This design was run with a modified .lib file in place of the original IHP SG13G2 PDK's. Gate delays, capacitances and power were changed (see the excerpt below), so these are not the results of the original IHP SG13G2. The PDK's .lef, .gds and wire RC files are unchanged.

==> src/rtl/iterative_divider.sv <==
// Purpose: RV32M DIV/DIVU/REM/REMU unit using restoring division, one quotient bit per cycle.
// Latency: WIDTH+2 cycles from the accepting edge to done (1 cycle for divide-by-zero / signed overflow).
// Backpressure: o_busy holds the pipeline; i_start is ignored while busy and accepted in IDLE or DONE.
//
// Ports:
//   i_clk, i_reset        clock and synchronous active-high reset
//   i_start               request a division (sampled only in IDLE or DONE)
//   i_op                  funct3[1:0]: 00 DIV, 01 DIVU, 10 REM, 11 REMU
//   i_dividend, i_divisor rs1 / rs2, latched with i_start
//   o_busy                high during CALC and ADJUST of a normal operation
//   o_done                one-cycle pulse, o_result valid in that cycle
//   o_result              quotient or remainder, held until the next accepted start

// (W+1)-bit style adder used for the trial subtraction: result = a + b + cin.
module fullAdder #(
   parameter int WIDTH = 33
) (
   input  logic [WIDTH-1:0] i_operand1,
   input  logic [WIDTH-1:0] i_operand2,
   input  logic             i_cin,
   output logic [WIDTH-1:0] o_result,
   output logic             o_cout
);
   assign {o_cout, o_result} = {1'b0, i_operand1} + {1'b0, i_operand2} + (WIDTH+1)'(i_cin);
endmodule

module iterative_divider #(
   parameter int WIDTH = 32
) (
   input  logic             i_clk,
   input  logic             i_reset,
   input  logic             i_start,
   input  logic [1:0]       i_op,
   input  logic [WIDTH-1:0] i_dividend,
   input  logic [WIDTH-1:0] i_divisor,
   output logic             o_busy,
   output logic             o_done,
   output logic [WIDTH-1:0] o_result
);

   localparam int CW = (WIDTH > 1) ? $clog2(WIDTH) : 1;
   localparam logic [WIDTH-1:0] MOST_NEG = {1'b1, {(WIDTH-1){1'b0}}};

   typedef enum logic [1:0] {
      S_IDLE   = 2'd0,
      S_CALC   = 2'd1,
      S_ADJUST = 2'd2,
      S_DONE   = 2'd3
   } state_t;

   state_t           r_state;
   state_t           w_next;

   // Latched operation context
   logic             r_op_rem;      // 1: return remainder, 0: return quotient
   logic             r_neg_q;
   logic             r_neg_r;
   logic             r_special;     // operand pair bypasses CALC
   logic [WIDTH-1:0] r_spec_res;
   logic [WIDTH-1:0] r_dvd_mag;
   logic [WIDTH-1:0] r_dvs_mag;

   // Iteration state
   logic [WIDTH:0]   r_rem;         // partial remainder, WIDTH+1 bits
   logic [WIDTH-1:0] r_quo;         // dividend shifts out, quotient shifts in
   logic [CW-1:0]    r_cnt;
   logic             r_seeded;      // first CALC cycle loads rem/quo, iterations follow
   logic [WIDTH-1:0] r_result;

   // Accept-side decode
   logic             w_accept;
   logic             w_signed;
   logic             w_dvd_neg;
   logic             w_dvs_neg;
   logic [WIDTH-1:0] w_dvd_mag;
   logic [WIDTH-1:0] w_dvs_mag;
   logic             w_div_zero;
   logic             w_overflow;
   logic             w_special;
   logic [WIDTH-1:0] w_spec_res;

   // Iteration datapath
   logic [WIDTH:0]   w_rem_sh;
   logic [WIDTH:0]   w_sub;
   logic             w_cout;
   logic [WIDTH-1:0] w_quo_adj;
   logic [WIDTH-1:0] w_rem_lo;
   logic [WIDTH-1:0] w_rem_adj;
   logic             w_unused;

   assign w_accept   = i_start && ((r_state == S_IDLE) || (r_state == S_DONE));
   assign w_signed   = ~i_op[0];
   assign w_dvd_neg  = w_signed & i_dividend[WIDTH-1];
   assign w_dvs_neg  = w_signed & i_divisor[WIDTH-1];
   // Unsigned negation keeps the most negative value exact as 2^(WIDTH-1).
   assign w_dvd_mag  = w_dvd_neg ? (~i_dividend + 1'b1) : i_dividend;
   assign w_dvs_mag  = w_dvs_neg ? (~i_divisor + 1'b1) : i_divisor;

   assign w_div_zero = (i_divisor == '0);
   assign w_overflow = w_signed && (i_dividend == MOST_NEG) && (i_divisor == '1);
   assign w_special  = w_div_zero | w_overflow;

   always_comb begin
      w_spec_res = '0;
      if (w_div_zero) begin
         w_spec_res = i_op[1] ? i_dividend : '1;
      end else if (w_overflow) begin
         w_spec_res = i_op[1] ? '0 : i_dividend;
      end
   end

   // Shift the next dividend bit into the partial remainder, then trial-subtract.
   assign w_rem_sh = {r_rem[WIDTH-1:0], r_quo[WIDTH-1]};

   fullAdder #(.WIDTH(WIDTH+1)) u_sub (
      .i_operand1 (w_rem_sh),
      .i_operand2 (~{1'b0, r_dvs_mag}),
      .i_cin      (1'b1),
      .o_result   (w_sub),
      .o_cout     (w_cout)
   );

   // Top remainder bit is always 0 once restored (rem < divisor), so only the low bits feed back.
   assign w_unused  = r_rem[WIDTH];

   assign w_rem_lo  = r_rem[WIDTH-1:0];
   assign w_quo_adj = r_neg_q ? (~r_quo + 1'b1) : r_quo;
   assign w_rem_adj = (r_neg_r && (w_rem_lo != '0)) ? (~w_rem_lo + 1'b1) : w_rem_lo;

   // Next-state and status outputs
   always_comb begin
      w_next = r_state;
      o_busy = 1'b0;
      o_done = 1'b0;
      case (r_state)
         S_IDLE: begin
            if (i_start) begin
               w_next = w_special ? S_ADJUST : S_CALC;
            end
         end
         S_CALC: begin
            o_busy = 1'b1;
            if (r_seeded && (r_cnt == CW'(WIDTH-1))) begin
               w_next = S_ADJUST;
            end
         end
         S_ADJUST: begin
            // Special cases pass through ADJUST only to register the result.
            o_busy = ~r_special;
            w_next = S_DONE;
         end
         S_DONE: begin
            o_done = 1'b1;
            if (i_start) begin
               w_next = w_special ? S_ADJUST : S_CALC;
            end else begin
               w_next = S_IDLE;
            end
         end
         default: w_next = S_IDLE;
      endcase
   end

   always_ff @(posedge i_clk) begin
      if (i_reset) begin
         r_state    <= S_IDLE;
         r_op_rem   <= 1'b0;
         r_neg_q    <= 1'b0;
         r_neg_r    <= 1'b0;
         r_special  <= 1'b0;
         r_spec_res <= '0;
         r_dvd_mag  <= '0;
         r_dvs_mag  <= '0;
         r_rem      <= '0;
         r_quo      <= '0;
         r_cnt      <= '0;
         r_seeded   <= 1'b0;
         r_result   <= '0;
      end else begin
         r_state <= w_next;

         if (w_accept) begin
            r_op_rem   <= i_op[1];
            r_neg_q    <= w_dvd_neg ^ w_dvs_neg;
            r_neg_r    <= w_dvd_neg;
            r_special  <= w_special;
            r_spec_res <= w_spec_res;
            r_dvd_mag  <= w_dvd_mag;
            r_dvs_mag  <= w_dvs_mag;
            r_cnt      <= '0;
            r_seeded   <= 1'b0;
         end

         case (r_state)
            S_CALC: begin
               if (!r_seeded) begin
                  r_rem    <= '0;
                  r_quo    <= r_dvd_mag;
                  r_seeded <= 1'b1;
               end else begin
                  // cout = 1 means no borrow: the divisor fits, keep the difference.
                  r_rem <= w_cout ? w_sub : w_rem_sh;
                  r_quo <= {r_quo[WIDTH-2:0], w_cout};
                  r_cnt <= r_cnt + CW'(1);
               end
            end
            S_ADJUST: begin
               if (r_special) begin
                  r_result <= r_spec_res;
               end else begin
                  r_result <= r_op_rem ? w_rem_adj : w_quo_adj;
               end
            end
            default: ;
         endcase
      end
   end

   assign o_result = r_result;

endmodule

==> config.mk <==
export PLATFORM = ihp-sg13g2
export DESIGN_NAME = iterative_divider
export DESIGN_NICKNAME = d
export VERILOG_FILES = /design/src/rtl/iterative_divider.sv
export SDC_FILE = /design/constraint.sdc
export NUM_CORES = 1
export LEC_CHECK = 0
export ABC_AREA = 1
export BUFFER_PORTS_ARGS = -buffer_cell sg13g2_buf_2
export CAP_MARGIN = 20
export CORE_UTILIZATION = 45
export CTS_CLUSTER_SIZE = 4
export DETAILED_ROUTE_END_ITERATION = 8
export HOLD_SLACK_MARGIN = 0.1
export LIB_FILES = /design/modified/sg13g2_stdcell_typ_1p20V_25C.lib
export PLACE_DENSITY = 0.66
export SYNTH_ARGS = -nofsm -noshare
export SYNTH_HDL_FRONTEND = slang
export SYNTH_HIERARCHICAL = 1
export SYNTH_SLANG_ARGS = --single-unit
==> constraint.sdc <==
create_clock -name i_clk -period 1.6 [get_ports i_clk]
set_clock_uncertainty 0.1 [all_clocks]
set_input_delay 0.32 -clock i_clk [delete_from_list [all_inputs] [get_ports i_clk]]
set_output_delay 0.32 -clock i_clk [all_outputs]
set_load 0.01 [all_outputs]
==> ihp-sg13g2_excerpts/config.mk <==
# From ihp-sg13g2/config.mk (excerpt)
# The design's config.mk overrides what is set with ?=.
export DONT_USE_CELLS += \
sg13g2_lgcp_1 \
sg13g2_sighold \
sg13g2_slgcp_1 \
sg13g2_dfrbp_2
export IO_PLACER_V ?= Metal2
export IO_PLACER_H ?= Metal3
export CORE_MARGIN ?= 17.5
export PLACE_DENSITY ?= 0.65
export MIN_ROUTING_LAYER    ?= Metal2
export MAX_ROUTING_LAYER    ?= Metal5
==> ihp-sg13g2_excerpts/tech.lef <==
# From ihp-sg13g2/lef/sg13g2_tech.lef (excerpt)
LAYER Metal2
  TYPE ROUTING ;
  DIRECTION VERTICAL ;
  PITCH 0.48 ;
  WIDTH 0.20 ;
END Metal2
LAYER Metal3
  TYPE ROUTING ;
  DIRECTION HORIZONTAL ;
  PITCH 0.42 ;
  WIDTH 0.20 ;
END Metal3
LAYER Metal4
  TYPE ROUTING ;
  DIRECTION VERTICAL ;
  PITCH 0.48 ;
  WIDTH 0.20 ;
END Metal4
LAYER Metal5
  TYPE ROUTING ;
  DIRECTION HORIZONTAL ;
  PITCH 0.42 ;
  WIDTH 0.20 ;
END Metal5
# From ihp-sg13g2/lef/sg13g2_stdcell.lef (excerpt)
SITE CoreSite
  CLASS CORE ;
  SIZE 0.48 BY 3.78 ;
END CoreSite
==> ihp-sg13g2_excerpts/setRC.tcl <==
# From ihp-sg13g2/setRC.tcl (excerpt)
# Resistance in kohm and capacitance in pF, per um of wire. Final timing uses extracted values instead.
set_layer_rc -layer Metal2 -resistance 2.53519E-03 -capacitance 1.69121E-04
set_layer_rc -layer Metal3 -resistance 1.54329E-03 -capacitance 1.82832E-04
set_layer_rc -layer Metal4 -resistance 6.31424E-04 -capacitance 1.66454E-04
set_layer_rc -layer Metal5 -resistance 6.84051E-04 -capacitance 8.57431E-05
set_wire_rc -signal -resistance 2.07259E-03 -capacitance 1.73072E-04
set_wire_rc -clock -resistance 2.48603E-03 -capacitance 1.44812E-04
==> ihp-sg13g2_excerpts/modified/cells.lib <==
/* modified .lib: these are not the original PDK's values */
/* Excerpt of the modified library that the flow read. Cells: for some kinds of gate, the type with
   the most instances after synthesis of run 1. It also covers part of the worst setup path after
   synthesis of run 1. Some of that path's arcs have their delay table, with only the index points
   near the path's slews and loads. Where several tables fit an arc's edges, the slowest sets its
   delay; tables that set no delay on this path are left out. The other tables are samples, cut to
   their first index points. Everything else is left out. */
/* /design/modified/sg13g2_stdcell_typ_1p20V_25C.lib (modified) */
library (sg13g2_stdcell_typ_1p20V_25C) {
  delay_model : table_lookup;
  capacitive_load_unit (1,pf);
  leakage_power_unit : "1pW";
  time_unit : "1ns";
  voltage_unit : "1V";
  nom_voltage : 1.2;
  power_lut_template (POWER_7x7ds1) {
    variable_1 : input_transition_time;
    variable_2 : total_output_net_capacitance;
  }
  lu_table_template (TIMING_DELAY_7x7ds1) {
    variable_1 : input_net_transition;
    variable_2 : total_output_net_capacitance;
  }
  power_lut_template (passive_POWER_7x1ds1) {
    variable_1 : input_transition_time;
  }
  cell (sg13g2_a21oi_1) {
    area : 9.072;
    cell_leakage_power : 104.174;
    pin (Y) {
      direction : "output";
      function : "!((A1*A2)+B1)";
    }
    pin (A1) {
      direction : "input";
      capacitance : 0.0029235;
    }
    pin (A2) {
      direction : "input";
      capacitance : 0.00295801;
    }
    pin (B1) {
      direction : "input";
      capacitance : 0.00279194;
    }
  }
  cell (sg13g2_a22oi_1) {
    area : 10.8486;
    pin (Y) {
      direction : "output";
      function : "!((A1*A2)+(B1*B2))";
      timing () {
        related_pin : "B2";
        timing_sense : negative_unate;
        timing_type : combinational;
        when : "(A1 * !A2)";
        cell_rise (TIMING_DELAY_7x7ds1) {
          index_1 ("0.0186, 0.0966");
          index_2 ("0.001, 0.0234");
          values ( \
            "0.0405677, 0.150472", \
            "0.0636762, 0.179822" \
          );
        }
      }
    }
    pin (A1) {
      direction : "input";
      capacitance : 0.0030105;
    }
    pin (A2) {
      direction : "input";
      capacitance : 0.00300282;
    }
    pin (B1) {
      direction : "input";
      capacitance : 0.00294673;
    }
    pin (B2) {
      direction : "input";
      capacitance : 0.00292493;
    }
  }
  cell (sg13g2_and2_1) {
    area : 9.072;
    cell_leakage_power : 180.269;
    pin (X) {
      direction : "output";
      function : "(A*B)";
      timing () {
        related_pin : "A";
        timing_sense : positive_unate;
        timing_type : combinational;
        cell_rise (TIMING_DELAY_7x7ds1) {
          index_1 ("0.0186, 0.0966");
          index_2 ("0.001, 0.0234, 0.039");
          values ( \
            "0.0351377, 0.0715935, 0.0947561", \
            "0.0521982, 0.0891699, 0.112292" \
          );
        }
      }
    }
    pin (A) {
      direction : "input";
      capacitance : 0.00195777;
    }
    pin (B) {
      direction : "input";
      capacitance : 0.00195281;
    }
  }
  cell (sg13g2_buf_1) {
    area : 7.2576;
    cell_leakage_power : 125.761;
    pin (X) {
      direction : "output";
      function : "A";
      timing () {
        related_pin : "A";
        timing_sense : positive_unate;
        timing_type : combinational;
        cell_rise (TIMING_DELAY_7x7ds1) {
          index_1 ("0.0186, 0.0966");
          index_2 ("0.001, 0.0234, 0.039, 0.0648");
          values ( \
            "0.0402577, 0.0934052, 0.128702, 0.186963", \
            "0.0672092, 0.120875, 0.156229, 0.214399" \
          );
        }
      }
    }
    pin (A) {
      direction : "input";
      capacitance : 0.00162964;
    }
  }
  cell (sg13g2_dfrbpq_1) {
    area : 48.9888;
    cell_leakage_power : 760.669;
    pin (Q) {
      direction : "output";
      function : "IQ";
      timing () {
        related_pin : "CLK";
        timing_sense : non_unate;
        timing_type : rising_edge;
        cell_rise (TIMING_DELAY_7x7ds1) {
          index_1 ("0.0186, 0.0966");
          index_2 ("0.001, 0.0234, 0.039");
          values ( \
            "0.0844085, 0.11964, 0.143031", \
            "0.104697, 0.140239, 0.163692" \
          );
        }
      }
    }
    pin (CLK) {
      direction : "input";
      capacitance : 0.00279738;
      internal_power () {
        rise_power (passive_POWER_7x1ds1) {
          index_1 ("0.0186, 0.0966");
          values ( \
            "0.00872697, 0.0084218" \
          );
        }
      }
    }
    pin (D) {
      direction : "input";
      capacitance : 0.00143382;
    }
    pin (RESET_B) {
      direction : "input";
      capacitance : 0.00513753;
    }
    ff (IQ,IQN) {
      clear : "RESET_B'";
      clocked_on : "CLK";
      next_state : "D";
    }
  }
  cell (sg13g2_inv_1) {
    area : 5.4432;
    cell_leakage_power : 60.4831;
    pin (Y) {
      direction : "output";
      function : "!(A)";
      timing () {
        related_pin : "A";
        timing_sense : negative_unate;
        timing_type : combinational;
        cell_rise (TIMING_DELAY_7x7ds1) {
          index_1 ("0.0186, 0.0966, 0.174");
          index_2 ("0.001, 0.0234, 0.039");
          values ( \
            "0.0119275, 0.0492402, 0.0743195", \
            "0.0231034, 0.0738798, 0.0999584", \
            "0.0286864, 0.0933974, 0.122517" \
          );
        }
      }
    }
    pin (A) {
      direction : "input";
      capacitance : 0.00215059;
    }
  }
  cell (sg13g2_mux2_1) {
    area : 18.144;
    cell_leakage_power : 298.07;
    pin (X) {
      direction : "output";
      function : "(!S*A0)+(S*A1)";
      timing () {
        related_pin : "S";
        timing_sense : negative_unate;
        timing_type : combinational;
        when : "(A0 * !A1)";
        cell_fall (TIMING_DELAY_7x7ds1) {
          index_1 ("0.0966, 0.174");
          index_2 ("0.001, 0.0234, 0.039");
          values ( \
            "0.0842761, 0.116619, 0.134381", \
            "0.0947003, 0.126985, 0.14482" \
          );
        }
      }
    }
    pin (A0) {
      direction : "input";
      capacitance : 0.00236347;
    }
    pin (A1) {
      direction : "input";
      capacitance : 0.00245192;
    }
    pin (S) {
      direction : "input";
      capacitance : 0.00429276;
    }
  }
  cell (sg13g2_nand2_1) {
    area : 7.2576;
    cell_leakage_power : 61.7467;
    pin (Y) {
      direction : "output";
      function : "!(A*B)";
    }
    pin (A) {
      direction : "input";
      capacitance : 0.00242418;
    }
    pin (B) {
      direction : "input";
      capacitance : 0.00250162;
    }
  }
  cell (sg13g2_nand2_2) {
    area : 10.8864;
    pin (Y) {
      direction : "output";
      function : "!(A*B)";
      timing () {
        related_pin : "A";
        timing_sense : negative_unate;
        timing_type : combinational;
        cell_rise (TIMING_DELAY_7x7ds1) {
          index_1 ("0.0186, 0.0966");
          index_2 ("0.001, 0.0468");
          values ( \
            "0.0149247, 0.063286", \
            "0.0284495, 0.094427" \
          );
        }
      }
    }
    pin (A) {
      direction : "input";
      capacitance : 0.00469696;
    }
    pin (B) {
      direction : "input";
      capacitance : 0.00479903;
    }
  }
  cell (sg13g2_nor2_1) {
    area : 7.2576;
    cell_leakage_power : 113.605;
    pin (Y) {
      direction : "output";
      function : "!(A+B)";
      timing () {
        related_pin : "B";
        timing_sense : negative_unate;
        timing_type : combinational;
        cell_fall (TIMING_DELAY_7x7ds1) {
          index_1 ("0.0186, 0.0966");
          index_2 ("0.001, 0.0234");
          values ( \
            "0.0133826, 0.0449818", \
            "0.0263499, 0.0730664" \
          );
        }
      }
      internal_power () {
        related_pin : "B";
        rise_power (POWER_7x7ds1) {
          index_1 ("0.0186, 0.0966");
          index_2 ("0.001, 0.0234");
          values ( \
            "0.00186792, 0.00221729", \
            "0.00179816, 0.00200548" \
          );
        }
      }
    }
    pin (A) {
      direction : "input";
      capacitance : 0.00288865;
    }
    pin (B) {
      direction : "input";
      capacitance : 0.00277311;
    }
  }
  cell (sg13g2_o21ai_1) {
    area : 9.072;
    cell_leakage_power : 150.702;
    pin (Y) {
      direction : "output";
      function : "!((A1+A2)*B1)";
      timing () {
        related_pin : "A2";
        timing_sense : negative_unate;
        timing_type : combinational;
        cell_rise (TIMING_DELAY_7x7ds1) {
          index_1 ("0.0186, 0.0966, 0.174");
          index_2 ("0.001, 0.0234");
          values ( \
            "0.0380145, 0.140637", \
            "0.0571333, 0.163795", \
            "0.0705523, 0.186417" \
          );
        }
      }
      internal_power () {
        related_pin : "B1";
        rise_power (POWER_7x7ds1) {
          index_1 ("0.0186, 0.0966, 0.174");
          index_2 ("0.001, 0.0234, 0.039");
          values ( \
            "0.00119104, 0.00155222, 0.00154686", \
            "0.00108318, 0.00138622, 0.00141363", \
            "0.00118746, 0.00128449, 0.00138039" \
          );
        }
      }
    }
    pin (A1) {
      direction : "input";
      capacitance : 0.00242752;
    }
    pin (A2) {
      direction : "input";
      capacitance : 0.00240523;
    }
    pin (B1) {
      direction : "input";
      capacitance : 0.00231093;
    }
  }
  cell (sg13g2_tiehi) {
    area : 7.2576;
    cell_leakage_power : 54.5821;
    pin (L_HI) {
      direction : "output";
      function : "1";
    }
  }
  cell (sg13g2_xnor2_1) {
    area : 14.5152;
    cell_leakage_power : 309.68;
    pin (Y) {
      direction : "output";
      function : "!(A^B)";
    }
    pin (A) {
      direction : "input";
      capacitance : 0.00432878;
    }
    pin (B) {
      direction : "input";
      capacitance : 0.003918;
    }
  }
  cell (sg13g2_xor2_1) {
    area : 14.5152;
    pin (X) {
      direction : "output";
      function : "(A^B)";
      timing () {
        related_pin : "A";
        timing_sense : positive_unate;
        timing_type : combinational;
        when : "!B";
        cell_rise (TIMING_DELAY_7x7ds1) {
          index_1 ("0.0186, 0.0966");
          index_2 ("0.001, 0.0234, 0.039");
          values ( \
            "0.0510031, 0.146004, 0.210225", \
            "0.0771784, 0.171699, 0.236078" \
          );
        }
      }
    }
    pin (A) {
      direction : "input";
      capacitance : 0.00442386;
    }
    pin (B) {
      direction : "input";
      capacitance : 0.00395442;
    }
  }
}
Results with the modified .lib:
# Word-level counts from Yosys, hierarchy flattened
# Index checks and enable logic that the tools add are counted.
[totals] reg_bits=204 input_bits=69 out_inout_bits=34 elab_cells=75
[op_classes] add_sub_neg=7 n_eq_ne=8 mux=26 n_bitwise=11 n_reduce_logical=10
[ops] cell="32-bit two-way mux" count=13
[ops] cell="32-bit by 1-bit adder with 32-bit output, second input constant" count=4
[ops] cell="32-bit inverter" count=4
[ops] cell="32-bit == test, second input constant" count=2
[ops] cell="33-bit by 33-bit adder with 34-bit output" count=1
[ops] cell="34-bit by 1-bit adder with 34-bit output, second input constant" count=1
[ops] cell="32-bit inverter with 33-bit output" count=1
[ops] cell="32-bit logical NOT" count=1
[ops] cell="32-bit nonzero test" count=1
[ops] cell="5-bit two-way mux" count=3
[ops] cell="2-bit two-way mux" count=4
[ops] cell="2-bit case mux with 4 select lines" count=1
[ops] cell="5-bit by 1-bit adder with 5-bit output, second input constant" count=1
[ops] cell="5-bit == test, second input constant" count=1
[ops] cell="1-bit logical AND" count=5
[ops] cell="2-bit == test, second input constant" count=2
[ops] cell="1-bit two-way mux" count=4
[ops] cell="2-bit != test, second input constant" count=2
[ops] cell="1-bit AND" count=2
[ops] cell="2-bit by 1-bit == test with 1-bit output, second input constant" count=1
[ops] cell="2-bit logical NOT" count=1
[ops] cell="1-bit inverter" count=2
[ops] cell="1-bit case mux with 2 select lines" count=1
[ops] cell="2-bit AND reduction" count=1
[ops] cell="3 further kinds" count=3

# Longest topological paths before layout
# Gate-level depths: netlist of run 1.
[depth] word_depth=7 depth_mapped=37 mapped_depth_nobuf=36

# Hierarchy
# The synthesis of run 1 kept the hierarchy.
[modules_own_cells] mod="iterative_divider" instances=1 cells_each=1625 area_each_um2=22433.8 seq_area_each_um2=9993.7
[modules_own_cells] mod="fullAdder" instances=1 cells_each=295 area_each_um2=2705.3 seq_area_each_um2=0.0

# Worst setup path after synthesis of run 1
# Ideal clock, no wire load.
[synth_timing] path_type="register to register" startpoint="register r_rem[0]" endpoint="register r_rem[28]" setup_time_ns=0.064 t_arrival_ns=1.405 t_required_ns=1.436 slack_ns=0.031 stages_incl_launch_ff=35 n_path_buf=2 period_less_slack_ns=1.569 path_cell_list="dfrbpq_1 > xor2_1 > nand2_1 > nand2_2 > nor2b_2 > nor3_2 > nor2b_2 > nor3_2 > nor3_2 > nor3_2 > nor2_2 > nor2b_1 > nor2b_2 > nor3_2 > nor2_1 > nor2b_1 > nor2_2 > nor2b_2 > nor2_2 > nor2b_2 > nor2_2 > nor2b_2 > nor2_2 > nor2b_2 > nor2_2 > nor2b_2 > nor2_2 > nor2_2 > nor2_2 > o21ai_1 > buf_1 > buf_1 > mux2_1 > a22oi_1 > nor2_1"
[synth_between] elab_chain_len=4
[synth_lines] element="start: declaration" line_no="64" text="logic [WIDTH:0] r_rem;"
[synth_lines] element="start signal: assignment" line_no="202" text="r_rem <= w_cout ? w_sub : w_rem_sh;"
[synth_lines] element="33-bit by 33-bit adder with 34-bit output" line_no="24" text="assign {o_cout, o_result} = {1'b0, i_operand1} + {1'b0, i_operand2} + (WIDTH+1)'(i_cin);"
[synth_lines] element="34-bit by 1-bit adder with 34-bit output" line_no="24"
[synth_lines] element="via w_cout" line_no="85" text="logic w_cout;"
[synth_lines] element="32-bit two-way mux" line_no="202"
[synth_lines] element="32-bit two-way mux" line_no="196" text="if (!r_seeded) begin"
# The timed path passes the listed nets, and every way through them passes these cells.
# A chain may end at the register's enable or synchronous reset.

# Worst setup path after layout of run 1
[layout_timing] startpoint="register r_dvs_mag[0]" endpoint="register r_rem[25]"
[layout_between] elab_chain_len=5
[layout_lines] element="start: declaration" line_no="61" text="logic [WIDTH-1:0] r_dvs_mag;"
[layout_lines] element="start signal: assignment" line_no="189" text="r_dvs_mag <= w_dvs_mag;"
[layout_lines] element="32-bit inverter with 33-bit output" line_no="117" text=".i_operand2 (~{1'b0, r_dvs_mag}),"
[layout_lines] element="33-bit by 33-bit adder with 34-bit output" line_no="24"
[layout_lines] element="34-bit by 1-bit adder with 34-bit output" line_no="24"
[layout_lines] element="via w_cout" line_no="85"
[layout_lines] element="32-bit two-way mux" line_no="202"
[layout_lines] element="32-bit two-way mux" line_no="196"
# The timed path passes the listed nets, and every way through them passes these cells.

# Use of the excerpt's cells after synthesis of run 1
[synth_cell_usage] cell="nor2_1" count=315 total_area_um2=2286.1
[synth_cell_usage] cell="o21ai_1" count=244 total_area_um2=2213.6
[synth_cell_usage] cell="nand2_1" count=207 total_area_um2=1502.3
[synth_cell_usage] cell="dfrbpq_1" count=204 total_area_um2=9993.7
[synth_cell_usage] cell="inv_1" count=178 total_area_um2=968.9
[synth_cell_usage] cell="a21oi_1" count=175 total_area_um2=1587.6
[synth_cell_usage] cell="buf_1" count=117 total_area_um2=849.1
[synth_cell_usage] cell="xnor2_1" count=93 total_area_um2=1349.9
[synth_cell_usage] cell="xor2_1" count=38 total_area_um2=551.6
[synth_cell_usage] cell="a22oi_1" count=34 total_area_um2=368.9
[synth_cell_usage] cell="and2_1" count=16 total_area_um2=145.2
[synth_cell_usage] cell="mux2_1" count=11 total_area_um2=199.6
[synth_cell_usage] cell="nand2_2" count=6 total_area_um2=65.3
[synth_cell_usage] cell="tiehi" count=1 total_area_um2=7.3
[synth_cell_usage] cell="types not in the excerpt (15)" count=281 total_area_um2=3050.0
[synth_cell_usage] cell="all cells" count=1920 total_area_um2=25139.0

# Slew, load and delay along the worst setup path after synthesis of run 1
# Ideal clock, no wire load.
[synth_path_start] path_type="register to register" launch_clock_arrival_ns=0.0000
[synth_arcs] cell="dfrbpq_1" pins="CLK -> Q" edge_in_out="rise -> rise" in_slew_ns=0.0000 fanout=5 output_load_pF=0.0176 cell_delay_ns=0.1056 t_out_ns=0.1056
[synth_arcs] cell="xor2_1" pins="A -> X" edge_in_out="rise -> rise" in_slew_ns=0.0436 fanout=2 output_load_pF=0.0071 cell_delay_ns=0.0851 t_out_ns=0.1907
[synth_arcs] cell="nand2_1" pins="B -> Y" edge_in_out="rise -> fall" in_slew_ns=0.0622 fanout=1 output_load_pF=0.0046 cell_delay_ns=0.0474 t_out_ns=0.2382
[synth_arcs] cell="nand2_2" pins="A -> Y" edge_in_out="fall -> rise" in_slew_ns=0.0341 fanout=2 output_load_pF=0.0095 cell_delay_ns=0.0272 t_out_ns=0.2654
[synth_arcs] cell="nor2b_2" pins="A -> Y" edge_in_out="rise -> fall" in_slew_ns=0.0254 fanout=2 output_load_pF=0.0078 cell_delay_ns=0.0186 t_out_ns=0.2840
[synth_arcs] cell="nor3_2" pins="C -> Y" edge_in_out="fall -> rise" in_slew_ns=0.0185 fanout=2 output_load_pF=0.0084 cell_delay_ns=0.0486 t_out_ns=0.3326
[synth_arcs] cell="nor2b_2" pins="A -> Y" edge_in_out="rise -> fall" in_slew_ns=0.0542 fanout=2 output_load_pF=0.0078 cell_delay_ns=0.0238 t_out_ns=0.3564
[synth_arcs] cell="nor3_2" pins="C -> Y" edge_in_out="fall -> rise" in_slew_ns=0.0182 fanout=2 output_load_pF=0.0110 cell_delay_ns=0.0558 t_out_ns=0.4121
[synth_arcs] cell="nor3_2" pins="C -> Y" edge_in_out="rise -> fall" in_slew_ns=0.0640 fanout=2 output_load_pF=0.0078 cell_delay_ns=0.0272 t_out_ns=0.4393
[synth_arcs] cell="nor3_2" pins="C -> Y" edge_in_out="fall -> rise" in_slew_ns=0.0202 fanout=1 output_load_pF=0.0055 cell_delay_ns=0.0408 t_out_ns=0.4801
[synth_arcs] cell="nor2_2" pins="B -> Y" edge_in_out="rise -> fall" in_slew_ns=0.0441 fanout=2 output_load_pF=0.0066 cell_delay_ns=0.0211 t_out_ns=0.5012
[synth_arcs] cell="nor2b_1" pins="A -> Y" edge_in_out="fall -> rise" in_slew_ns=0.0179 fanout=1 output_load_pF=0.0055 cell_delay_ns=0.0378 t_out_ns=0.5390
[synth_arcs] cell="[... 11 more ...]"
[synth_arcs] cell="nor2b_2" pins="A -> Y" edge_in_out="fall -> rise" in_slew_ns=0.0223 fanout=1 output_load_pF=0.0055 cell_delay_ns=0.0275 t_out_ns=0.8484
[synth_arcs] cell="nor2_2" pins="B -> Y" edge_in_out="rise -> fall" in_slew_ns=0.0255 fanout=3 output_load_pF=0.0118 cell_delay_ns=0.0218 t_out_ns=0.8703
[synth_arcs] cell="nor2b_2" pins="A -> Y" edge_in_out="fall -> rise" in_slew_ns=0.0226 fanout=1 output_load_pF=0.0055 cell_delay_ns=0.0275 t_out_ns=0.8978
[synth_arcs] cell="nor2_2" pins="B -> Y" edge_in_out="rise -> fall" in_slew_ns=0.0255 fanout=2 output_load_pF=0.0091 cell_delay_ns=0.0196 t_out_ns=0.9174
[synth_arcs] cell="nor2_2" pins="B -> Y" edge_in_out="fall -> rise" in_slew_ns=0.0163 fanout=2 output_load_pF=0.0083 cell_delay_ns=0.0320 t_out_ns=0.9494
[synth_arcs] cell="nor2_2" pins="B -> Y" edge_in_out="rise -> fall" in_slew_ns=0.0325 fanout=2 output_load_pF=0.0050 cell_delay_ns=0.0175 t_out_ns=0.9670
[synth_arcs] cell="o21ai_1" pins="A2 -> Y" edge_in_out="fall -> rise" in_slew_ns=0.0185 fanout=1 output_load_pF=0.0016 cell_delay_ns=0.0410 t_out_ns=1.0079
[synth_arcs] cell="buf_1" pins="A -> X" edge_in_out="rise -> rise" in_slew_ns=0.0352 fanout=9 output_load_pF=0.0182 cell_delay_ns=0.0870 t_out_ns=1.0949
[synth_arcs] cell="buf_1" pins="A -> X" edge_in_out="rise -> rise" in_slew_ns=0.0675 fanout=10 output_load_pF=0.0396 cell_delay_ns=0.1474 t_out_ns=1.2423
[synth_arcs] cell="mux2_1" pins="S -> X" edge_in_out="rise -> fall" in_slew_ns=0.1371 fanout=1 output_load_pF=0.0029 cell_delay_ns=0.0924 t_out_ns=1.3348
[synth_arcs] cell="a22oi_1" pins="B2 -> Y" edge_in_out="fall -> rise" in_slew_ns=0.0172 fanout=1 output_load_pF=0.0028 cell_delay_ns=0.0492 t_out_ns=1.3839
[synth_arcs] cell="nor2_1" pins="B -> Y" edge_in_out="rise -> fall" in_slew_ns=0.0598 fanout=1 output_load_pF=0.0014 cell_delay_ns=0.0210 t_out_ns=1.4050
[synth_path_end] t_arrival_ns=1.4050 t_required_ns=1.4364 slack_ns=0.0314

Results with the modified .lib:
==> run metrics, run 1 <==
status complete, but fails checks; failing checks negative setup slack; Initial Util 45.4%; critical path type reg2reg; Critical Path End r_rem[25]$_SDFFE_PP0P_; max-slew violations 0; slowest stage cell, crit path dfrbpq_1; r2r worst-path depth 37; clk slew on worst S/H paths about 0.02 ns; Worst setup startpoint r_dvs_mag[0]$_SDFFE_PP0P_; CP dominant cell by count nor2_2; CP peak stage delay about 0.09 ns; total congestion overflow 0; Root Driver buf_8; CTS HTree Levels 3; commonest non-fill, non-tap cell in the layout buf_1; Max rail drop VDD roughly 0.03 V; WP data required 1.66 ns; RSZ-0062 raised after global routing yes; fin crit share 104%; number of diodes 0; Tap Count 0; DR vias approximately 15000; Antenna Violating Nets Remaining 0; pwr/cell area 415 nW/um2; largest net degree at the start of global routing 9; die height between 200 and 300 um; Avg Vias per Cell between 5 and 6; maximum clock insertion buffer count 3; WP data arrival 1.73 ns; crit path max fanout 8; initial antenna violation count 0; worst slew pin tran between 0.2 and 0.3 ns; FMAX 0.598 GHz; Die ar. 73300 um2; Final nets 2660; crit path capture type flip-flop; ratio of cells with drive above 1 in the final layout 13.8%; R2R Setup Slk -0.07 ns; routed len/inst between 20 and 25 um; GPL Wtd Cong approximately 0.5; CTS sink cnt around 200; DRT Pass-1 Iters 4; Startpoint Class flip-flop; TritonCTS Buffers 60; Die X around 270 um; r2r startpoint r_dvs_mag[0]$_SDFFE_PP0P_; DRT iter0 DRCs between 800 and 900; worst setup margin -0.0709 ns; number of global-route vias before repair between 10000 and 15000; Residual DRC 0; final WL 61.2 mm; # setup viols final 33; WHS Path Cells 3; # rows slightly above 60; syn avg cell area 13.1 um2; Hold Violations, Final 0; All-Layer GR Usage between 10% and 20%; Max-slew headroom 89.1%; Period minus WS final around 1.7 ns; Final HPWL DP about 45 mm; worst slack at placement -0.0807 ns; IO Pins slightly above 100; max-fanout violation count 0; post-synthesis cell count ~1900; synth warn 4; Clock Latency Late Sink ~0.23 ns; FILL cells between 2000 and 3000; first-pass GRT wire length roughly 95 mm; Hold Crit Start o_result[3]$_SDFFE_PP0P_; Syn Std Cell Area 25000 um2; Lkg Pwr roughly 1600 nW; max-cap violations 0; IO Port Bufs about 100; Worst R2R End r_rem[25]$_SDFFE_PP0P_; hold crit path type reg2reg; Fin Hold WS slightly below 0.1 ns; Core Area around 55000 um2; CTS tree done; Area Overhead vs Synth 35.9%; commonest cells after routing, fill and taps aside 303 x buf_1, 272 x nor2_1, 243 x o21ai_1
==> how the worst min path moves through the flow <==
stage / endpoint
after detailed placement: r_spec_res[4]$_SDFFE_PP0P_
after global routing: r_dvd_mag[28]$_SDFFE_PP0P_
after global placement: r_spec_res[19]$_SDFFE_PP0P_
after floorplan: r_dvs_mag[31]$_SDFFE_PP0P_
after CTS: r_quo[27]$_SDFFE_PP0P_
final: o_result[3]$_SDFFE_PP0P_
==> cell type report <==
type,count,area (um2),area share [%]
clock buffers,65,2750,8.09
inverters,176,982,2.89
multi-input cells,1400,13400,39.4
flip-flops and latches,204,10000,29.4
tie cells,207,1500,4.42
repair buffers,542,5390,15.8
==> where the power goes <==
| group | total [mW] | internal [mW] | switching, mW |
|---|---|---|---|
| registers | 5.93 | 5.79 | 0.137 |
| clock network | 6.17 | 4.32 | 1.85 |
| logic | 2.02 | 0.796 | 1.23 |
| total | 14.1 | 10.9 | 3.22 |
==> routing by layer <==
layer   routed length [um]  vias to the layer above  track usage [%]
Metal5                  44                        -                0
Metal4                3650                        2            0.679
Metal3               24900                      529             16.1
Metal2               32600                     6568             28.0
Metal1                   -                     7556                -
==> critical path, delay by kind of cell (launching register included) <==
family	cells	cell delay [ns]
AOI/OAI and AO/OA	3	0.21
DFF	1	0.09
buffers and inverters	4	0.22
muxes	1	0.07
and+or+nand+nor	29	0.89
==> metrics by stage <==
stage / power [mW] / TNS (ns) / cell area, um2 / std cells / utilization (%)
final: 14.1 / -1.47 / 34000 / 2594 / 61.7
after global routing: 14.7 / -8.93 / 34000 / 2594 / 61.7
after CTS: 14.0 / -0.256 / 33500 / 2603 / 60.8
after detailed placement: 7.56 / -3.57 / 28300 / 2336 / 51.3
after global placement: 7.53 / -1.78 / 28300 / 2336 / 51.3
after floorplan: 6.98 / 0 / 26500 / 2112 / -
==> timing repair <==
action | 4_1_cts | 5_1_grt
pin swaps | 13 | 42
resized for setup | 19 | 109
setup buffers | 109 | 20
hold endpoints to repair | 91 | 1
hold buffers | 96 | 1
setup endpoints to repair | 32 | 63
==> registers in the layout, summed over array words and instances (netlist names) <==
register	flops
r_state	2
r_seeded	1
r_spec_res	32
r_dvs_mag	32
r_neg_r	1
r_special	1
r_quo	32
r_op_rem	1
o_result	32
r_dvd_mag	32
r_rem	32
r_neg_q	1
r_cnt	5
Note: power is estimated with default switching activity, not from simulation.
==> run 2, diff against run 1 <==
--- a/config.mk
+++ b/config.mk
@@ -9,10 +9,12 @@
 export BUFFER_PORTS_ARGS = -buffer_cell sg13g2_buf_2
 export CAP_MARGIN = 20
 export CORE_UTILIZATION = 45
+export CTS_BUF_LIST = sg13g2_buf_8
 export CTS_CLUSTER_SIZE = 4
 export DETAILED_ROUTE_END_ITERATION = 8
 export HOLD_SLACK_MARGIN = 0.1
 export LIB_FILES = /design/modified/sg13g2_stdcell_typ_1p20V_25C.lib
+export MAX_ROUTING_LAYER = Metal4
 export PLACE_DENSITY = 0.66
 export SYNTH_ARGS = -nofsm -noshare
 export SYNTH_HDL_FRONTEND = slang
Results with the modified .lib:
==> run 2 against run 1 <==
Compared with the run above:
- the run still ends with negative setup slack unresolved
- setup slack got worse by 0.027 ns
- non-clock buffer count decreased by 23
- maximum frequency decreased by 1.6%
- register-to-register slack got worse by 0.03 ns
- combinational power decreased by 3%
- clock-buffer cell count unchanged
- critical path type unchanged
==> run metrics, run 2 (synthesized netlist as in run 1, its figures left out) <==
Clk network pwr share 33.0% (-11 points); commonest non-fill, non-tap cell in the layout nor2_1; Hold Crit Start r_dvd_mag[28]$_SDFFE_PP0P_; Tap Count 0 (unchanged); Worst R2R End r_rem[20]$_SDFFE_PP0P_; r2r worst-path depth 37 (unchanged); CTS sink cnt 204 (unchanged); routed len/inst 22.9 um (-3.1%); dpl cell area 28300 um2 (unchanged); final cell count without fillers 2571 (-0.89%); Hold Path End r_dvd_mag[28]$_SDFFE_PP0P_; FMAX 0.589 GHz (-1.6%); # rows 62 (unchanged); hold crit path type reg2reg; Antenna Violating Nets Remaining 0 (unchanged); max-cap violations 0 (unchanged); Max rail drop VDD 0.0248 V (-17%); FILL cells 3113 (+4.7%); final WL 58.8 mm (-4.0%); worst setup margin -0.0982 ns (-0.0273 ns); commonest cells after routing, fill and taps aside 284 x nor2_1, 282 x buf_1, 243 x o21ai_1; GPL Wtd Cong 0.618 (+24%); CTS HTree Levels 3 (unchanged); Die ar. 73300 um2 (unchanged); Die X 271 um (unchanged); largest net degree at the start of global routing 9 (unchanged); RSZ-0062 raised after global routing yes; Residual DRC 0 (unchanged); Comb pwr share 16.6% (+2.3 points); total congestion overflow 0 (unchanged); Period minus WS final 1.70 ns (+0.0273 ns); area taken by multi-input logic gates 13300 um2 (-0.58%); CP peak stage delay 0.11 ns (+0.02 ns); Sw Share 24.2% (+1.5 points); FF+latch area 10000 um2 (unchanged); die height 271 um (unchanged); Max-slew headroom 89.2% (+0.16 points); sequential share of power 50.4% (+8.4 points); fin crit share 106% (+1.7 points); Startpoint Class flip-flop; All-Layer GR Usage 14.3% (+3.4 points); Setup TNS Final -2.20 ns (-0.724 ns); net switching power 2.85 mW (-11%); TritonCTS Buffers 60 (unchanged); WHS Path Cells 2 (-1); pwr/cell area 361 nW/um2 (-13%); DRT Pass-1 Iters 5 (+1); Avg Vias per Cell 5.58 (-1.3%); maximum clock insertion buffer count 3 (unchanged); # setup viols final 34 (+3.0%); r2r startpoint r_rem[0]$_SDFFE_PP0P_; failing checks negative setup slack; WP data required 1.65 ns (about the same); initial antenna violation count 0 (unchanged); CTS tree done; WP data arrival 1.74 ns (about the same); DRT iter0 DRCs 738 (-11%); slowest stage cell, crit path dfrbpq_2; Cell Int Power 8.91 mW (-18%); R2R Setup Slk -0.1 ns (-0.03 ns); Root Driver buf_8; Initial Util 45.4% (unchanged); IO Pins 103 (unchanged); crit path max fanout 7 (-1); number of global-route vias before repair 14396 (-1.4%); max-fanout violation count 0 (unchanged); number of diodes 0 (unchanged); status complete, but fails checks; worst slack at placement -0.0807 ns (unchanged); Final nets 2637 (-0.86%); ratio of cells with drive above 1 in the final layout 13.1% (-0.73 points); Total Power 11.8 mW (-17%); DR vias 14334 (-2.2%); max-slew violations 0 (unchanged); first-pass GRT wire length 91.9 mm (-3.7%); Area Overhead vs Synth 30.1%; Clock Latency Late Sink 0.21 ns (-0.02 ns); placed cells 2336 (unchanged); Core Area 55100 um2 (unchanged); final instance area 32600 um2 (-4.3%); Final HPWL DP 44.5 mm (unchanged); Hold Violations, Final 0 (unchanged); Lkg Pwr 1620 nW (+2.0%); IO Port Bufs 102 (unchanged); worst slew pin tran 0.270 ns (-0.00403 ns); clk slew on worst S/H paths 0.02 ns (about the same); critical path type reg2reg; crit path capture type flip-flop
-- run 2: changes by cell type in the layout (fill, tap and decap cells not counted), sizes merged --
cell         before  now
buf             510  485
dlygate4sd3      97   99
-- run 2: what timing repair did --
item | in CTS | in global routing
hold endpoints to repair | 95 | 0
endpoints found under the setup margin | 32 | 64
pin swaps | 9 | 41
setup buffers | 63 | 22
hold buffers | 99 | 0
gates resized for setup | 19 | 86
-- run 2: area by class of cell --
type	instances	share of cell area (%)
repair buffers	519	16.1
clock buffers	65	4.71
tie cells	207	4.61
multi-input cells	1400	40.9
inverters	176	2.98
flip-flops and latches	204	30.7
-- run 2: layer usage --
layer / wire length, um / global-route usage, % / up-vias
Metal1: - / - / 7510
Metal2: 31500 / 26.4 / 6408
Metal3: 24600 / 15.9 / 416
Metal4: 2710 / 0.152 / 0
Metal5: 0 / - / -
-- run 2: worst max path at each step --
| stage | from | slack (ns) | cells after the start | end |
|---|---|---|---|---|
| global route | r_rem[0]$_SDFFE_PP0P_ | -0.24 | 37 | r_rem[20]$_SDFFE_PP0P_ |
| global placement | i_dividend[0] | -0.07 | 21 | r_spec_res[31]$_SDFFE_PP0P_ |
| floorplan | r_rem[0]$_SDFFE_PP0P_ | 0.03 | 34 | r_rem[28]$_SDFFE_PP0P_ |
| detailed placement | i_divisor[0] | -0.08 | 17 | r_spec_res[13]$_SDFFE_PP0P_ |
| CTS | r_dvs_mag[0]$_SDFFE_PP0P_ | -0.01 | 38 | r_rem[18]$_SDFFE_PP0P_ |
| finish | r_rem[0]$_SDFFE_PP0P_ | -0.1 | 37 | r_rem[20]$_SDFFE_PP0P_ |
-- run 2: power by group through the flow --
stage	combinational (mW)	clock (mW)	sequential (mW)
after floorplan	1.09	0	5.89
after global placement	1.57	0	5.96
after detailed placement	1.60	0	5.96
after CTS	1.84	3.90	5.92
after global routing	2.19	4.15	5.95
final	1.95	3.88	5.93
-- run 2: metrics by stage --
step / hold WS [ns] / utilization, %
CTS: 0.100 / 58.1
global placement: 0.0512 / 51.3
global route: 0.105 / 59.1
floorplan: 0.0444 / -
detailed placement: 0.0527 / 51.3
finish: 0.0975 / 59.1
-- run 2: critical path: cells and delay by family, from the launching register on --
| kind | cells | cell delay, ns |
|---|---|---|
| and+or+nand+nor | 29 | 0.93 |
| buffers and inverters | 4 | 0.27 |
| AOI/OAI and AO/OA | 3 | 0.15 |
| DFF | 1 | 0.11 |
| xor gates and xnor gates | 1 | 0.08 |
==> run 3, diff against run 2 <==
--- a/config.mk
+++ b/config.mk
@@ -10,12 +10,14 @@
 export CAP_MARGIN = 20
 export CORE_UTILIZATION = 45
 export CTS_BUF_LIST = sg13g2_buf_8
-export CTS_CLUSTER_SIZE = 4
+export CTS_CLUSTER_SIZE = 7
 export DETAILED_ROUTE_END_ITERATION = 8
 export HOLD_SLACK_MARGIN = 0.1
 export LIB_FILES = /design/modified/sg13g2_stdcell_typ_1p20V_25C.lib
 export MAX_ROUTING_LAYER = Metal4
 export PLACE_DENSITY = 0.66
+export REMOVE_ABC_BUFFERS = 1
+export SLEW_MARGIN = 20
 export SYNTH_ARGS = -nofsm -noshare
 export SYNTH_HDL_FRONTEND = slang
 export SYNTH_HIERARCHICAL = 1
Results with the modified .lib:
==> run 3 against run 2 <==
Compared with the run above:
- the flow still finishes with violations (negative setup slack)
- clock power is 26% lower
- worst hold slack better by 0.00099 ns
- global-route usage is 0.33 points lower
- critical path type unchanged
- design area is 0.46% higher
- maximum frequency is 0.28% lower
- total power is 8.8% lower
==> run metrics, run 3 (synthesized netlist as in run 1, its figures left out) <==
status complete, but fails checks; failing checks negative setup slack; largest net degree at the start of global routing 9 (unchanged); Clock Latency Late Sink 0.21 ns (about the same); Buf/Inv on CP 18 (+14); routed len/inst 23.1 um (+1.1%); commonest non-fill, non-tap cell in the layout buf_1; CP dominant cell by count buf_1; Lkg Pwr 1610 nW (-0.85%); IO Port Bufs 102 (unchanged); TritonCTS Buffers 39 (-35%); Period minus WS final 1.70 ns (+0.00469 ns); All-Layer GR Usage 14.0% (-0.33 points); Comb pwr share 18.2% (+1.6 points); worst slew pin tran 0.315 ns (+0.0450 ns); crit path capture type flip-flop; worst setup margin -0.103 ns (-0.00469 ns); max-slew violations 0 (unchanged); critical path type reg2reg; total congestion overflow 0 (unchanged); Final nets 2628 (-0.34%); Total Power 10.7 mW (-8.8%); commonest cells after routing, fill and taps aside 272 x buf_1, 264 x nor2_1, 243 x o21ai_1; Hold Violations, Final 0 (unchanged); WP data arrival 1.74 ns (about the same); Die ar. 73300 um2 (unchanged); first-pass GRT wire length 89.8 mm (-2.3%); WP data required 1.64 ns (about the same); r2r worst-path depth 29 (-22%); CTS tree done; slowest stage cell, crit path dfrbpq_2; Die X 271 um (unchanged); r2r startpoint r_rem[0]$_SDFFE_PP0P_; IO Pins 103 (unchanged); Clk network pwr share 26.9% (-6.1 points); Residual DRC 0 (unchanged); # rows 62 (unchanged); Antenna Violating Nets Remaining 0 (unchanged); FMAX 0.587 GHz (-0.28%); final WL 59.2 mm (+0.83%); DRT iter0 DRCs 811 (+9.9%); Initial Util 45.4% (unchanged); DRT Pass-1 Iters 5 (unchanged); ratio of cells with drive above 1 in the final layout 13.7% (+0.62 points); Hold Crit Start o_result[23]$_SDFFE_PP0P_; hold crit path type reg2reg; initial antenna violation count 0 (unchanged); clk slew on worst S/H paths 0.03 ns (about the same); R2R Setup Slk -0.10 ns (about the same); Final HPWL DP 44.2 mm (-0.73%); number of global-route vias before repair 14167 (-1.6%); Core Area 55100 um2 (unchanged); Max-slew headroom 87.5% (-1.8 points); sequential share of power 55.0% (+4.6 points); die height 271 um (unchanged); dpl cell area 28300 um2 (-0.16%); # setup viols final 34 (unchanged); Avg Vias per Cell 5.61 (+0.67%); RSZ-0062 raised after global routing yes; final instance area 32700 um2 (+0.46%); CTS sink cnt 204 (unchanged); CP delay by family, top buffers and inverters; DR vias 14397 (+0.44%); fin crit share 106% (+0.29 points); Area Overhead vs Synth 30.7%; Tap Count 0 (unchanged); Hold Path End o_result[23]$_SDFFE_PP0P_; pwr/cell area 328 nW/um2 (-9.2%); Worst R2R End o_result[7]$_SDFFE_PP0P_; maximum clock insertion buffer count 3 (unchanged); Root Driver buf_8; WHS Path Cells 3 (+1); Cell Int Power 8.06 mW (-9.6%); CTS HTree Levels 3 (unchanged); CP peak stage delay 0.11 ns (about the same); crit path max fanout 3 (-4); max-fanout violation count 0 (unchanged); Max rail drop VDD 0.0160 V (-36%); FILL cells 3109 (-0.13%); max-cap violations 0 (unchanged); Sw Share 24.9% (+0.63 points); number of diodes 0 (unchanged); Startpoint Class flip-flop; GPL Wtd Cong 0.614 (-0.76%); net switching power 2.67 mW (-6.4%)
-- run 3: cell count changes in the layout (fill, tap and decap cells not counted), moves of 7 or more --
cell	change
buf_1	-10
buf_2	-7
buf_8	-16
dlygate4sd3_1	+16
inv_1	+7
nor2_1	-20
nor2_2	+20
nor3_1	-11
nor3_2	+11
-- run 3: worst min-delay path: cells and delay by family (launching register included) --
family | cells | cell delay (ns)
flops | 1 | 0.09
simple gates | 3 | 0.09
-- run 3: layout make-up --
cell class	count	area, um2	area share [%]
Clock buffer	41	967	2.96
Clock inverter	6	32.7	0.0999
Inverter	176	980	3.00
Multi-Input combinational cell	1400	13500	41.2
Sequential cell	204	10000	30.6
Tie cell	207	1500	4.59
Timing Repair Buffer	531	5740	17.6
-- run 3: routing by layer --
metal,GRT usage [%],vias up,wire [um]
Metal1,-,7506,-
Metal2,25.6,6530,32400
Metal3,15.5,361,24200
Metal4,0.469,0,2690
Metal5,-,-,0
-- run 3: worst max-delay path by stage --
stage / startpoint / depth (start not counted) / slack [ns] / end
after global routing: r_rem[0]$_SDFFE_PP0P_ / 29 / -0.24 / o_result[7]$_SDFFE_PP0P_
after global placement: i_dividend[0] / 21 / -0.12 / r_state[1]$_SDFFE_PP0P_
after floorplan: i_start / 5 / -0.81 / r_seeded$_SDFF_PP0_
after CTS: r_dvs_mag[0]$_SDFFE_PP0P_ / 36 / -0.02 / r_rem[14]$_SDFFE_PP0P_
final: r_rem[0]$_SDFFE_PP0P_ / 29 / -0.10 / o_result[7]$_SDFFE_PP0P_
after detailed placement: i_dividend[0] / 21 / -0.12 / r_state[1]$_SDFFE_PP0P_
-- run 3: metrics by stage --
stage          setup TNS (ns)  worst slack (ns)  hold WS (ns)  util [%]  instances
2_1_floorplan          -75.77            -0.807        0.0444         -       1987
3_3_place_gp            -2.01            -0.118        0.0507      51.3       2329
3_5_place_dp            -4.79            -0.123        0.0519      51.3       2329
4_1_cts                -0.204           -0.0188         0.100      56.9       2504
5_1_grt                -11.20            -0.237         0.111      59.3       2565
6_report               -0.777            -0.103        0.0985      59.3       2565
-- run 3: repair_timing --
item,CTS,global route
hold buffers,115,0
endpoints found under the hold margin,113,0
pin swaps,2,45
setup buffers,13,64
setup endpoints to repair,33,98
resized for setup,21,146
-- run 3: power groups by stage --
| stage | logic [mW] | clock network (mW) | registers [mW] |
|---|---|---|---|
| after floorplan | 0.993 | 0 | 5.92 |
| after global placement | 1.60 | 0 | 5.94 |
| after detailed placement | 1.63 | 0 | 5.94 |
| after CTS | 1.85 | 2.91 | 5.89 |
| after global routing | 2.17 | 3.11 | 5.92 |
| final | 1.95 | 2.88 | 5.90 |
